Note: the PDK is modified. The flow below ran on IHP SG13G2 with a modified .lib file, in which the cells' delays, pin capacitances and power were randomly rescaled. The results are therefore not those of the original IHP SG13G2. The other PDK files (.lef, .gds, wire RC) are unchanged.

`src/rtl/rw_memory_dp.sv`:
```
// rtl/rw_memory_dp.sv - simple dual-port RAM with registered read and clear sweep
// Writes and reads are accepted only in IDLE; the CLEAR state sweeps INIT_VALUE into every word.
module rw_memory_dp #(
  parameter int          DATA_WIDTH = 8,
  parameter int          ADDR_WIDTH = 4,
  parameter int unsigned INIT_VALUE = 0,
  parameter bit          RDW_MODE   = 1'b0
) (
  input  logic                  Clock,
  input  logic                  Reset,
  input  logic                  Clear,
  input  logic                  WE,
  input  logic [ADDR_WIDTH-1:0] W_Address,
  input  logic [DATA_WIDTH-1:0] Data_In,
  input  logic                  RE,
  input  logic [ADDR_WIDTH-1:0] R_Address,
  output logic [DATA_WIDTH-1:0] Data_Out,
  output logic                  Data_Valid,
  output logic                  Ready,
  output logic                  Drop
);

  localparam int                    DEPTH     = 2 ** ADDR_WIDTH;
  localparam logic [ADDR_WIDTH-1:0] LAST_ADDR = ADDR_WIDTH'(DEPTH - 1);
  localparam logic [DATA_WIDTH-1:0] INIT_WORD = DATA_WIDTH'(INIT_VALUE);

  typedef enum logic {ST_CLEAR = 1'b0, ST_IDLE = 1'b1} state_t;

  state_t                  state_q, state_d;
  logic [ADDR_WIDTH-1:0]   cnt_q, cnt_d;
  logic [DATA_WIDTH-1:0]   dout_q, dout_d;
  logic                    valid_q, valid_d;
  logic                    drop_q, drop_d;
  logic [DATA_WIDTH-1:0]   mem_q [DEPTH];

  logic                    accept;
  logic                    wr_en;
  logic                    rd_en;
  logic                    mem_we;
  logic [ADDR_WIDTH-1:0]   mem_waddr;
  logic [DATA_WIDTH-1:0]   mem_wdata;

  always_ff @(posedge Clock or posedge Reset) begin
    if (Reset) begin
      state_q <= ST_CLEAR;
      cnt_q   <= '0;
      dout_q  <= '0;
      valid_q <= 1'b0;
      drop_q  <= 1'b0;
    end else begin
      state_q <= state_d;
      cnt_q   <= cnt_d;
      dout_q  <= dout_d;
      valid_q <= valid_d;
      drop_q  <= drop_d;
    end
  end

  // Array is deliberately unreset; the sweep is what initialises it.
  always_ff @(posedge Clock) begin
    if (mem_we) begin
      mem_q[mem_waddr] <= mem_wdata;
    end
  end

  always_comb begin
    state_d = state_q;
    cnt_d   = cnt_q;
    case (state_q)
      ST_CLEAR: begin
        cnt_d = cnt_q + 1'b1;
        if (cnt_q == LAST_ADDR) begin
          state_d = ST_IDLE;
          cnt_d   = '0;
        end
      end
      default: begin
        if (Clear) begin
          state_d = ST_CLEAR;
          cnt_d   = '0;
        end
      end
    endcase
  end

  always_comb begin
    accept    = (state_q == ST_IDLE) && !Clear;
    wr_en     = WE && accept;
    rd_en     = RE && accept;
    drop_d    = (WE || RE) && !accept;
    valid_d   = rd_en;
    dout_d    = dout_q;
    mem_we    = 1'b0;
    mem_waddr = W_Address;
    mem_wdata = Data_In;
    if (state_q == ST_CLEAR) begin
      mem_we    = 1'b1;
      mem_waddr = cnt_q;
      mem_wdata = INIT_WORD;
    end else if (wr_en) begin
      mem_we = 1'b1;
    end
    if (rd_en) begin
      if (RDW_MODE && wr_en && (W_Address == R_Address)) begin
        dout_d = Data_In;
      end else begin
        dout_d = mem_q[R_Address];
      end
    end
  end

  assign Data_Out   = dout_q;
  assign Data_Valid = valid_q;
  assign Drop       = drop_q;
  assign Ready      = (state_q == ST_IDLE);

endmodule

```
`config.mk`:
```
export PLATFORM = ihp-sg13g2
export DESIGN_NAME = rw_memory_dp
export DESIGN_NICKNAME = d
export VERILOG_FILES = /design/src/rtl/rw_memory_dp.sv
export SDC_FILE = /design/constraint.sdc
export NUM_CORES = 1
export LEC_CHECK = 0
export BUFFER_PORTS_ARGS = -buffer_cell sg13g2_buf_2
export CAP_MARGIN = 40
export CORE_MARGIN = 22
export CORE_UTILIZATION = 26
export CTS_BUF_LIST = sg13g2_buf_2 sg13g2_buf_4 sg13g2_buf_8
export CTS_CLUSTER_DIAMETER = 50
export DETAILED_ROUTE_END_ITERATION = 7
export LIB_FILES = /design/modified/sg13g2_stdcell_typ_1p20V_25C.lib
export PLACE_DENSITY = 0.39
export SYNTH_ARGS = -nofsm -noshare
export SYNTH_HDL_FRONTEND = slang
export SYNTH_SLANG_ARGS = --single-unit
```
`constraint.sdc`:
```
create_clock -name Clock -period 0.9 [get_ports Clock]
set_clock_uncertainty 0.05 [all_clocks]
set_input_delay 0.045 -clock Clock [delete_from_list [all_inputs] [get_ports Clock]]
set_output_delay 0.045 -clock Clock [all_outputs]
set_load 0.02 [all_outputs]
```
`ihp-sg13g2_excerpts/config.mk`:
```
# From ihp-sg13g2/config.mk (excerpt)
# A value set with ?= is a default, which the design's own settings replace.
export DONT_USE_CELLS += \
sg13g2_lgcp_1 \
sg13g2_sighold \
sg13g2_slgcp_1 \
sg13g2_dfrbp_2
export MIN_ROUTING_LAYER    ?= Metal2
export MAX_ROUTING_LAYER    ?= Metal5
```
`ihp-sg13g2_excerpts/tech.lef`:
```
# From ihp-sg13g2/lef/sg13g2_tech.lef (excerpt)
LAYER Metal1
  TYPE ROUTING ;
  DIRECTION HORIZONTAL ;
  PITCH 0.42 ;
  WIDTH 0.16 ;
END Metal1
LAYER Metal2
  TYPE ROUTING ;
  DIRECTION VERTICAL ;
  PITCH 0.48 ;
  WIDTH 0.20 ;
END Metal2
LAYER Metal3
  TYPE ROUTING ;
  DIRECTION HORIZONTAL ;
  PITCH 0.42 ;
  WIDTH 0.20 ;
END Metal3
LAYER Metal4
  TYPE ROUTING ;
  DIRECTION VERTICAL ;
  PITCH 0.48 ;
  WIDTH 0.20 ;
END Metal4
LAYER Metal5
  TYPE ROUTING ;
  DIRECTION HORIZONTAL ;
  PITCH 0.42 ;
  WIDTH 0.20 ;
END Metal5
# From ihp-sg13g2/lef/sg13g2_stdcell.lef (excerpt)
SITE CoreSite
  CLASS CORE ;
  SIZE 0.48 BY 3.78 ;
END CoreSite
```
`ihp-sg13g2_excerpts/setRC.tcl`:
```
# From ihp-sg13g2/setRC.tcl (excerpt)
# Resistance in kohm and capacitance in pF, per um of wire. Final timing uses extracted values instead.
set_layer_rc -layer Metal2 -resistance 2.53519E-03 -capacitance 1.69121E-04
set_layer_rc -layer Metal3 -resistance 1.54329E-03 -capacitance 1.82832E-04
set_layer_rc -layer Metal4 -resistance 6.31424E-04 -capacitance 1.66454E-04
set_layer_rc -layer Metal5 -resistance 6.84051E-04 -capacitance 8.57431E-05
set_wire_rc -signal -resistance 2.07259E-03 -capacitance 1.73072E-04
set_wire_rc -clock -resistance 2.48603E-03 -capacitance 1.44812E-04
```
`ihp-sg13g2_excerpts/modified/cells.lib`:
```
/* modified .lib: these are not the original PDK's values */
/* Excerpt of the modified library that the flow read. Cells: for some kinds of gate, the type with
   the most total area after synthesis. Some cells of the worst setup path after layout are
   included. Delay tables are given for some arcs of that path, cut to the rows and columns near its
   slews and loads. Where several tables fit an arc's edges, the slowest sets its delay; tables that
   set no delay on this path are left out. Further tables are examples, with their first few index
   points only. Other cells, attributes and tables are omitted. */
/* /design/modified/sg13g2_stdcell_typ_1p20V_25C.lib (modified) */
library (sg13g2_stdcell_typ_1p20V_25C) {
  delay_model : table_lookup;
  capacitive_load_unit (1,pf);
  leakage_power_unit : "1pW";
  time_unit : "1ns";
  voltage_unit : "1V";
  nom_voltage : 1.2;
  power_lut_template (POWER_7x7ds1) {
    variable_1 : input_transition_time;
    variable_2 : total_output_net_capacitance;
  }
  lu_table_template (TIMING_DELAY_7x7ds1) {
    variable_1 : input_net_transition;
    variable_2 : total_output_net_capacitance;
  }
  power_lut_template (passive_POWER_7x1ds1) {
    variable_1 : input_transition_time;
  }
  cell (sg13g2_a21o_1) {
    area : 12.7008;
    pin (X) {
      direction : "output";
      function : "((A1*A2)+B1)";
      timing () {
        related_pin : "A1";
        timing_sense : positive_unate;
        timing_type : combinational;
        when : "!B1";
        cell_rise (TIMING_DELAY_7x7ds1) {
          index_1 ("0.0186, 0.0966");
          index_2 ("0.0234, 0.039");
          values ( \
            "0.098449, 0.127057", \
            "0.121848, 0.150443" \
          );
        }
      }
    }
    pin (A1) {
      direction : "input";
      capacitance : 0.00342415;
    }
    pin (A2) {
      direction : "input";
      capacitance : 0.00353725;
    }
    pin (B1) {
      direction : "input";
      capacitance : 0.00331585;
    }
  }
  cell (sg13g2_a22oi_1) {
    area : 10.8486;
    cell_leakage_power : 76.3758;
    pin (Y) {
      direction : "output";
      function : "!((A1*A2)+(B1*B2))";
    }
    pin (A1) {
      direction : "input";
      capacitance : 0.00391055;
    }
    pin (A2) {
      direction : "input";
      capacitance : 0.00390057;
    }
    pin (B1) {
      direction : "input";
      capacitance : 0.00382772;
    }
    pin (B2) {
      direction : "input";
      capacitance : 0.00379939;
    }
  }
  cell (sg13g2_and2_1) {
    area : 9.072;
    cell_leakage_power : 127.977;
    pin (X) {
      direction : "output";
      function : "(A*B)";
      timing () {
        related_pin : "A";
        timing_sense : positive_unate;
        timing_type : combinational;
        cell_rise (TIMING_DELAY_7x7ds1) {
          index_1 ("0.0186, 0.0966");
          index_2 ("0.001, 0.0234");
          values ( \
            "0.0497231, 0.101311", \
            "0.0738654, 0.126184" \
          );
        }
      }
    }
    pin (A) {
      direction : "input";
      capacitance : 0.0032799;
    }
    pin (B) {
      direction : "input";
      capacitance : 0.00327159;
    }
  }
  cell (sg13g2_buf_1) {
    area : 7.2576;
    pin (X) {
      direction : "output";
      function : "A";
      timing () {
        related_pin : "A";
        timing_sense : positive_unate;
        timing_type : combinational;
        cell_rise (TIMING_DELAY_7x7ds1) {
          index_1 ("0.0186, 0.0966");
          index_2 ("0.001, 0.0234, 0.039");
          values ( \
            "0.0323056, 0.0749548, 0.103279", \
            "0.0539333, 0.0969982, 0.125369" \
          );
        }
      }
    }
    pin (A) {
      direction : "input";
      capacitance : 0.00235393;
    }
  }
  cell (sg13g2_buf_2) {
    area : 9.072;
    cell_leakage_power : 132.528;
    pin (X) {
      direction : "output";
      function : "A";
      internal_power () {
        related_pin : "A";
        rise_power (POWER_7x7ds1) {
          index_1 ("0.0186, 0.0966");
          index_2 ("0.001, 0.0468");
          values ( \
            "0.00854792, 0.00941538", \
            "0.00831495, 0.00896227" \
          );
        }
      }
    }
    pin (A) {
      direction : "input";
      capacitance : 0.00272403;
    }
  }
  cell (sg13g2_dfrbpq_1) {
    area : 48.9888;
    cell_leakage_power : 459.464;
    pin (Q) {
      direction : "output";
      function : "IQ";
      timing () {
        related_pin : "CLK";
        timing_sense : non_unate;
        timing_type : rising_edge;
        cell_rise (TIMING_DELAY_7x7ds1) {
          index_1 ("0.0186, 0.0966, 0.174");
          index_2 ("0.001, 0.0234");
          values ( \
            "0.0937872, 0.132934", \
            "0.11633, 0.155821", \
            "0.131731, 0.17115" \
          );
        }
      }
    }
    pin (CLK) {
      direction : "input";
      capacitance : 0.00293586;
      internal_power () {
        rise_power (passive_POWER_7x1ds1) {
          index_1 ("0.0186, 0.0966, 0.174");
          values ( \
            "0.00994212, 0.00959445, 0.00961821" \
          );
        }
      }
    }
    pin (D) {
      direction : "input";
      capacitance : 0.0015048;
    }
    pin (RESET_B) {
      direction : "input";
      capacitance : 0.00539186;
    }
    ff (IQ,IQN) {
      clear : "RESET_B'";
      clocked_on : "CLK";
      next_state : "D";
    }
  }
  cell (sg13g2_dlygate4sd3_1) {
    area : 16.3296;
    pin (X) {
      direction : "output";
      function : "A";
      timing () {
        related_pin : "A";
        timing_sense : positive_unate;
        timing_type : combinational;
        cell_fall (TIMING_DELAY_7x7ds1) {
          index_1 ("0.0186, 0.0966");
          index_2 ("0.001, 0.0234");
          values ( \
            "0.233305, 0.284084", \
            "0.261349, 0.312112" \
          );
        }
      }
    }
    pin (A) {
      direction : "input";
      capacitance : 0.00156182;
    }
  }
  cell (sg13g2_inv_1) {
    area : 5.4432;
    cell_leakage_power : 44.7323;
    pin (Y) {
      direction : "output";
      function : "!(A)";
      timing () {
        related_pin : "A";
        timing_sense : negative_unate;
        timing_type : combinational;
        cell_rise (TIMING_DELAY_7x7ds1) {
          index_1 ("0.0186, 0.0966, 0.174");
          index_2 ("0.001, 0.0234, 0.039");
          values ( \
            "0.0113106, 0.0466933, 0.0704754", \
            "0.0219084, 0.0700585, 0.0947881", \
            "0.0272026, 0.0885665, 0.11618" \
          );
        }
      }
    }
    pin (A) {
      direction : "input";
      capacitance : 0.00283878;
    }
  }
  cell (sg13g2_mux2_1) {
    area : 18.144;
    cell_leakage_power : 179.827;
    pin (X) {
      direction : "output";
      function : "(!S*A0)+(S*A1)";
      timing () {
        related_pin : "S";
        timing_sense : negative_unate;
        timing_type : combinational;
        when : "(A0 * !A1)";
        cell_rise (TIMING_DELAY_7x7ds1) {
          index_1 ("0.0186, 0.0966, 0.174");
          index_2 ("0.001, 0.0234, 0.039");
          values ( \
            "0.0635591, 0.101642, 0.125668", \
            "0.0818747, 0.120015, 0.144048", \
            "0.0932652, 0.131391, 0.155381" \
          );
        }
      }
      internal_power () {
        related_pin : "S";
        rise_power (POWER_7x7ds1) {
          index_1 ("0.0186, 0.0966");
          index_2 ("0.001, 0.0234, 0.039");
          values ( \
            "0.00580913, 0.00605272, 0.00607032", \
            "0.00575068, 0.00598191, 0.00601928" \
          );
        }
      }
    }
    pin (A0) {
      direction : "input";
      capacitance : 0.00272494;
    }
    pin (A1) {
      direction : "input";
      capacitance : 0.00282692;
    }
    pin (S) {
      direction : "input";
      capacitance : 0.0049493;
    }
  }
  cell (sg13g2_nand2_1) {
    area : 7.2576;
    cell_leakage_power : 52.8096;
    pin (Y) {
      direction : "output";
      function : "!(A*B)";
    }
    pin (A) {
      direction : "input";
      capacitance : 0.00398258;
    }
    pin (B) {
      direction : "input";
      capacitance : 0.00410981;
    }
  }
  cell (sg13g2_nand3_1) {
    area : 9.072;
    pin (Y) {
      direction : "output";
      function : "!(A*B*C)";
      timing () {
        related_pin : "B";
        timing_sense : negative_unate;
        timing_type : combinational;
        cell_fall (TIMING_DELAY_7x7ds1) {
          index_1 ("0.0186, 0.0966");
          index_2 ("0.001, 0.0234");
          values ( \
            "0.0319889, 0.113186", \
            "0.0475805, 0.133839" \
          );
        }
      }
    }
    pin (A) {
      direction : "input";
      capacitance : 0.00397408;
    }
    pin (B) {
      direction : "input";
      capacitance : 0.0041531;
    }
    pin (C) {
      direction : "input";
      capacitance : 0.00411125;
    }
  }
  cell (sg13g2_nor2b_1) {
    area : 9.072;
    pin (Y) {
      direction : "output";
      function : "!(A+!B_N)";
      timing () {
        related_pin : "A";
        timing_sense : negative_unate;
        timing_type : combinational;
        cell_rise (TIMING_DELAY_7x7ds1) {
          index_1 ("0.0186, 0.0966, 0.174");
          index_2 ("0.001, 0.0234, 0.039");
          values ( \
            "0.0215464, 0.102534, 0.157536", \
            "0.035535, 0.12405, 0.179122", \
            "0.0430759, 0.144449, 0.20039" \
          );
        }
      }
    }
    pin (A) {
      direction : "input";
      capacitance : 0.00380052;
    }
    pin (B_N) {
      direction : "input";
      capacitance : 0.00294571;
    }
  }
  cell (sg13g2_nor3_2) {
    area : 16.3296;
    cell_leakage_power : 113.283;
    pin (Y) {
      direction : "output";
      function : "!(A+B+C)";
    }
    pin (A) {
      direction : "input";
      capacitance : 0.0074876;
    }
    pin (B) {
      direction : "input";
      capacitance : 0.00747734;
    }
    pin (C) {
      direction : "input";
      capacitance : 0.0072434;
    }
  }
  cell (sg13g2_o21ai_1) {
    area : 9.072;
    cell_leakage_power : 116.509;
    pin (Y) {
      direction : "output";
      function : "!((A1+A2)*B1)";
      timing () {
        related_pin : "A1";
        timing_sense : negative_unate;
        timing_type : combinational;
        cell_rise (TIMING_DELAY_7x7ds1) {
          index_1 ("0.0186, 0.0966, 0.174");
          index_2 ("0.001, 0.0234, 0.039");
          values ( \
            "0.0407733, 0.136412, 0.2019", \
            "0.0581625, 0.15618, 0.22184", \
            "0.0694692, 0.173097, 0.238997" \
          );
        }
      }
    }
    pin (A1) {
      direction : "input";
      capacitance : 0.00394471;
    }
    pin (A2) {
      direction : "input";
      capacitance : 0.0039085;
    }
    pin (B1) {
      direction : "input";
      capacitance : 0.00375527;
    }
  }
  cell (sg13g2_or3_1) {
    area : 12.7008;
    cell_leakage_power : 62.1807;
    pin (X) {
      direction : "output";
      function : "(A+B+C)";
      timing () {
        related_pin : "A";
        timing_sense : positive_unate;
        timing_type : combinational;
        cell_rise (TIMING_DELAY_7x7ds1) {
          index_1 ("0.0186, 0.0966");
          index_2 ("0.001, 0.0234, 0.039");
          values ( \
            "0.035506, 0.0727084, 0.0967489", \
            "0.0579931, 0.0954124, 0.119431" \
          );
        }
      }
    }
    pin (A) {
      direction : "input";
      capacitance : 0.0028796;
    }
    pin (B) {
      direction : "input";
      capacitance : 0.00280567;
    }
    pin (C) {
      direction : "input";
      capacitance : 0.00266742;
    }
  }
  cell (sg13g2_tiehi) {
    area : 7.2576;
    cell_leakage_power : 42.3883;
    pin (L_HI) {
      direction : "output";
      function : "1";
    }
  }
}
```
The following results are with the modified .lib, not the original.
# Cells and area after synthesis, for the excerpt's cell types
[synth_cell_usage] cell="dfrbpq_1" n=143 total_area_um2=7005.4
[synth_cell_usage] cell="mux2_1" n=154 total_area_um2=2794.2
[synth_cell_usage] cell="buf_2" n=22 total_area_um2=199.6
[synth_cell_usage] cell="buf_1" n=17 total_area_um2=123.4
[synth_cell_usage] cell="a22oi_1" n=11 total_area_um2=119.3
[synth_cell_usage] cell="nand2_1" n=15 total_area_um2=108.9
[synth_cell_usage] cell="nand3_1" n=11 total_area_um2=99.8
[synth_cell_usage] cell="nor3_2" n=6 total_area_um2=98.0
[synth_cell_usage] cell="and2_1" n=10 total_area_um2=90.7
[synth_cell_usage] cell="o21ai_1" n=10 total_area_um2=90.7
[synth_cell_usage] cell="nor2b_1" n=7 total_area_um2=63.5
[synth_cell_usage] cell="inv_1" n=10 total_area_um2=54.4
[synth_cell_usage] cell="a21o_1" n=4 total_area_um2=50.8
[synth_cell_usage] cell="or3_1" n=1 total_area_um2=12.7
[synth_cell_usage] cell="tiehi" n=1 total_area_um2=7.3
[synth_cell_usage] cell="types not in the excerpt (16)" n=62 total_area_um2=1484.2
[synth_cell_usage] cell="all cells" n=484 total_area_um2=12402.8

# Cell delays on the worst setup path of the routed design
# Loads are pin plus wire capacitance. Wire resistance can move a delay away from a plain table lookup.
[layout_launch] kind="input-to-reg" input_arrival_ns=0.0450
[layout_arcs] cell="dlygate4sd3_1" pins="A->X" edges="fall->fall" input_wire_delay_ns=0.0000 input_transition_ns=0.0001 output_load_pF=0.0038 arc_delay_ns=0.2330
[layout_arcs] cell="buf_2" pins="A->X" edges="fall->fall" input_wire_delay_ns=0.0000 input_transition_ns=0.0254 output_load_pF=0.0196 arc_delay_ns=0.0579
[layout_arcs] cell="nor2b_1" pins="A->Y" edges="fall->rise" input_wire_delay_ns=0.0002 input_transition_ns=0.0273 output_load_pF=0.0087 arc_delay_ns=0.0512
[layout_arcs] cell="buf_1" pins="A->X" edges="rise->rise" input_wire_delay_ns=0.0000 input_transition_ns=0.0537 output_load_pF=0.0225 arc_delay_ns=0.0830
[layout_arcs] cell="a21o_1" pins="A1->X" edges="rise->rise" input_wire_delay_ns=0.0001 input_transition_ns=0.0642 output_load_pF=0.0319 arc_delay_ns=0.1273
[layout_arcs] cell="nand3_1" pins="B->Y" edges="rise->fall" input_wire_delay_ns=0.0004 input_transition_ns=0.0894 output_load_pF=0.0207 arc_delay_ns=0.1215
[layout_arcs] cell="buf_4" pins="A->X" edges="fall->fall" input_wire_delay_ns=0.0003 input_transition_ns=0.1146 output_load_pF=0.0754 arc_delay_ns=0.0988
[layout_arcs] cell="mux2_1" pins="S->X" edges="fall->rise" input_wire_delay_ns=0.0066 input_transition_ns=0.0509 output_load_pF=0.0030 arc_delay_ns=0.0745
[layout_path_end] t_arrival_ns=0.9000 required_time_ns=0.9645 setup_slack_ns=0.0644

The following results are with the modified .lib, not the original.
==> flow_summary.toml <==
[outcome]
status = "finished with violations"
violations = "max-fanout violations"

[drt]
num_vias = 4268
drc = 0
drt_wl_total_um = 26200
wl_per_cell_um = 35.7
first_pass_iters = 4
drtIter0Drc = 149
vias_per_cell = 5.82
ant_nets = 0

[critical_path]
crit_end = "mem_q[14][2]$_DFFE_PP_"
startpoint = "Clear"
regToRegEndpoint = "mem_q[14][2]$_DFFE_PP_"
worst_ep_required_time_ps = 960
cp_max_fo = 6
end_kind = "flip-flop"
rr_worst_depth = 6
critPathKind = "in -> reg"
reg2reg_from = "Ready$_DFF_PP0_"
r2r_slack_ps = 70
worstPathArrival_ps = 900
cp-start-kind = "primary input"

[clock_network]
cts_buffers = 49
cts_resized = 0
clk_pin_slew_worst_paths_ps = 20
cts_tree = "done"
cts_setup_buffers = 0
clk_latency_ps = 190
clock-sinks = 143
clock_path_buffers = 3
cts-root-buf = "buf_8"
ctsHtreeMaxLevel = 5

[grt]
antenna_found_initial = 0
grt_max_degree = 17
grt_pass1_vias = 4823
grt.overflow.total = 0
grt_usage_pct = 5.18
grt_pass1_wl_um = 38400

[cells_and_area]
diodes = 0
fin_nets = 741
layout-drive-gt1-share_pct = 17.2
nFillCells = 2998
synthToLayoutAreaGrowth_pct = 22.2
finish.instance_area_mm2 = 0.0152

[yosys]
synth_top_area_cell = "dfrbpq_1"
syn_inst = 484
postSynthRegisterBits = 143
synth.most_common_cell = "mux2_1"
synth_flop_cell = "dfrbpq_1"
synthDistinctLibCells = 31
avgSynthCellArea_um2 = 25.6
synthMuxAreaShare_pct = 31.0
netlist.area_leader.share_pct = 56.5
synth_area_mm2 = 0.0124
ys_top_cells_by_count = "154 x mux2_1, 143 x dfrbpq_1, 27 x mux4_1"
synth_area_leaders = "dfrbpq_1 56%, mux2_1 23%, mux4_1 8.3%"
yosysWarnings = 1
synthSimpleGateAreaFrac_pct = 5.66
synth_comb_area_leader = "multiplexers"
synth_compound_area_share_pct = 2.53
synth_xor_area_share_pct = 0
ys_seq_area_share_pct = 56.5

[sta]
setup_viol = 0
min_period_ps = 836
fmax_ghz = 1.20
fanout_violations = 1
slew_violations = 0
maxSlewHeadroom_pct = 92.6
whs_ps = 47.0
fin_crit_sh_pct = 92.8
tns_ps = 0
finalHoldViolations = 0
tightestPinTransition_ps = 185
rsz0062_at_grt = "no"

[floorplanning]
coreArea_mm2 = 0.0470
rows = 57
die_x_um = 262
io_pins = 32
tapCellCount = 0
die_y_um = 262
die_area_mm2 = 0.0689
initial_utilization_pct = 26.4

[placed_design]
portBuffers = 31
dpl_cell_area_mm2 = 0.0139
place_hpwl_um = 18800
finalWeightedCongestion = 0.493

[hold_path]
worstHoldPathType = "in -> async"

[power_and_ir_drop]
p_int_uw = 15200
pwr-share-comb_pct = 18.7
power.switching_uw = 4780
ir_drop_mv = 11.5
power_uw = 20000
p_leak_uw = 1.53
p_seq_share_pct = 52.5
power.density_mw_per_mm2 = 1320
power_frac_clock_pct = 28.9
switching_share_pct = 23.9

[run]
drv_cap = 0
-- layer usage --
layer | wire length [um] | track usage, %
Metal3 | 12800 | 9.13
Metal5 | 0 | 0
Metal4 | 81 | 0
Metal2 | 13300 | 11.8
-- logic make-up (layout without fill, tap and decap cells) --
| logic type | after synthesis | count (layout) |
|---|---|---|
| AND/OR/NAND/NOR | 74 | 74 |
| AO/OA/AOI/OAI | 29 | 29 |
| buffers and inverters | 55 | 177 |
| multiplexers | 182 | 182 |
| other | 1 | 128 |
| flip-flops | 143 | 143 |
-- power groups by stage --
stage	combinational [uW]	sequential (uW)	clock, uW
2_1_floorplan	2750	10300	0
3_3_place_gp	3790	10500	0
3_5_place_dp	3770	10600	0
4_1_cts	3820	10500	5870
5_1_grt	4120	10600	6180
6_report	3730	10500	5770
-- placed cells by master (no fill, tap or decap), types with 3 or more instances in the layout --
master	instances
nand4_1	3
nor2b_1	7
buf_8	57
dlygate4sd3_1	4
a22oi_1	11
mux2_1	154
mux4_1	27
inv_1	25
tiehi	128
and2_1	10
nor3_2	6
nand2_1	15
buf_1	35
nor2_1	8
dfrbpq_1	143
nand2b_1	4
buf_4	11
buf_2	45
nand3b_1	3
o21ai_1	10
nand3_1	11
a21o_1	4
-- timing repair --
action / CTS / global route
hold endpoints to repair: 4 / 0
hold buffers: 4 / 0
setup endpoints to repair: 0 / 0
-- worst max-delay path, stage by stage --
cell	delay [ps]
dlygate4sd3_1	230
buf_2	60
nor2b_1	50
buf_1	80
a21o_1	130
nand3_1	120
buf_4	100
mux2_1	70
-- registers in the layout (all words and copies together) (netlist names) --
name	cells
Ready	1
Data_Out	8
mem_q	128
Drop	1
Data_Valid	1
cnt_q	4
-- layout make-up --
cell class              instances  area, um2  share of cell area, %
clock buffers                  49       1160                   7.62
tie cells                     128        929                   6.13
multi-input cells             285       4860                   32.0
clock inverters                15       81.6                  0.539
repair buffers                103       1080                   7.10
inverters                      10       54.4                  0.359
flip-flops and latches        143       7010                   46.2
-- metrics by stage --
step	instances	setup slack, ps	utilization [%]
final	733	64.5	32.3
after CTS	733	50.1	32.3
after global placement	665	57.0	29.5
after global routing	733	0.0403	32.3
after detailed placement	665	55.0	29.5
after floorplan	611	106	-
-- how the worst min path moves through the flow --
stage,end,slack (ps),cells after the start
after floorplan,Drop$_DFF_PP0_,60,2
after global placement,Drop$_DFF_PP0_,110,3
after detailed placement,Drop$_DFF_PP0_,110,3
after CTS,cnt_q[3]$_DFFE_PP0P_,40,2
after global routing,cnt_q[3]$_DFFE_PP0P_,40,2
final,cnt_q[3]$_DFFE_PP0P_,50,2
(Power assumes the default switching activity.)
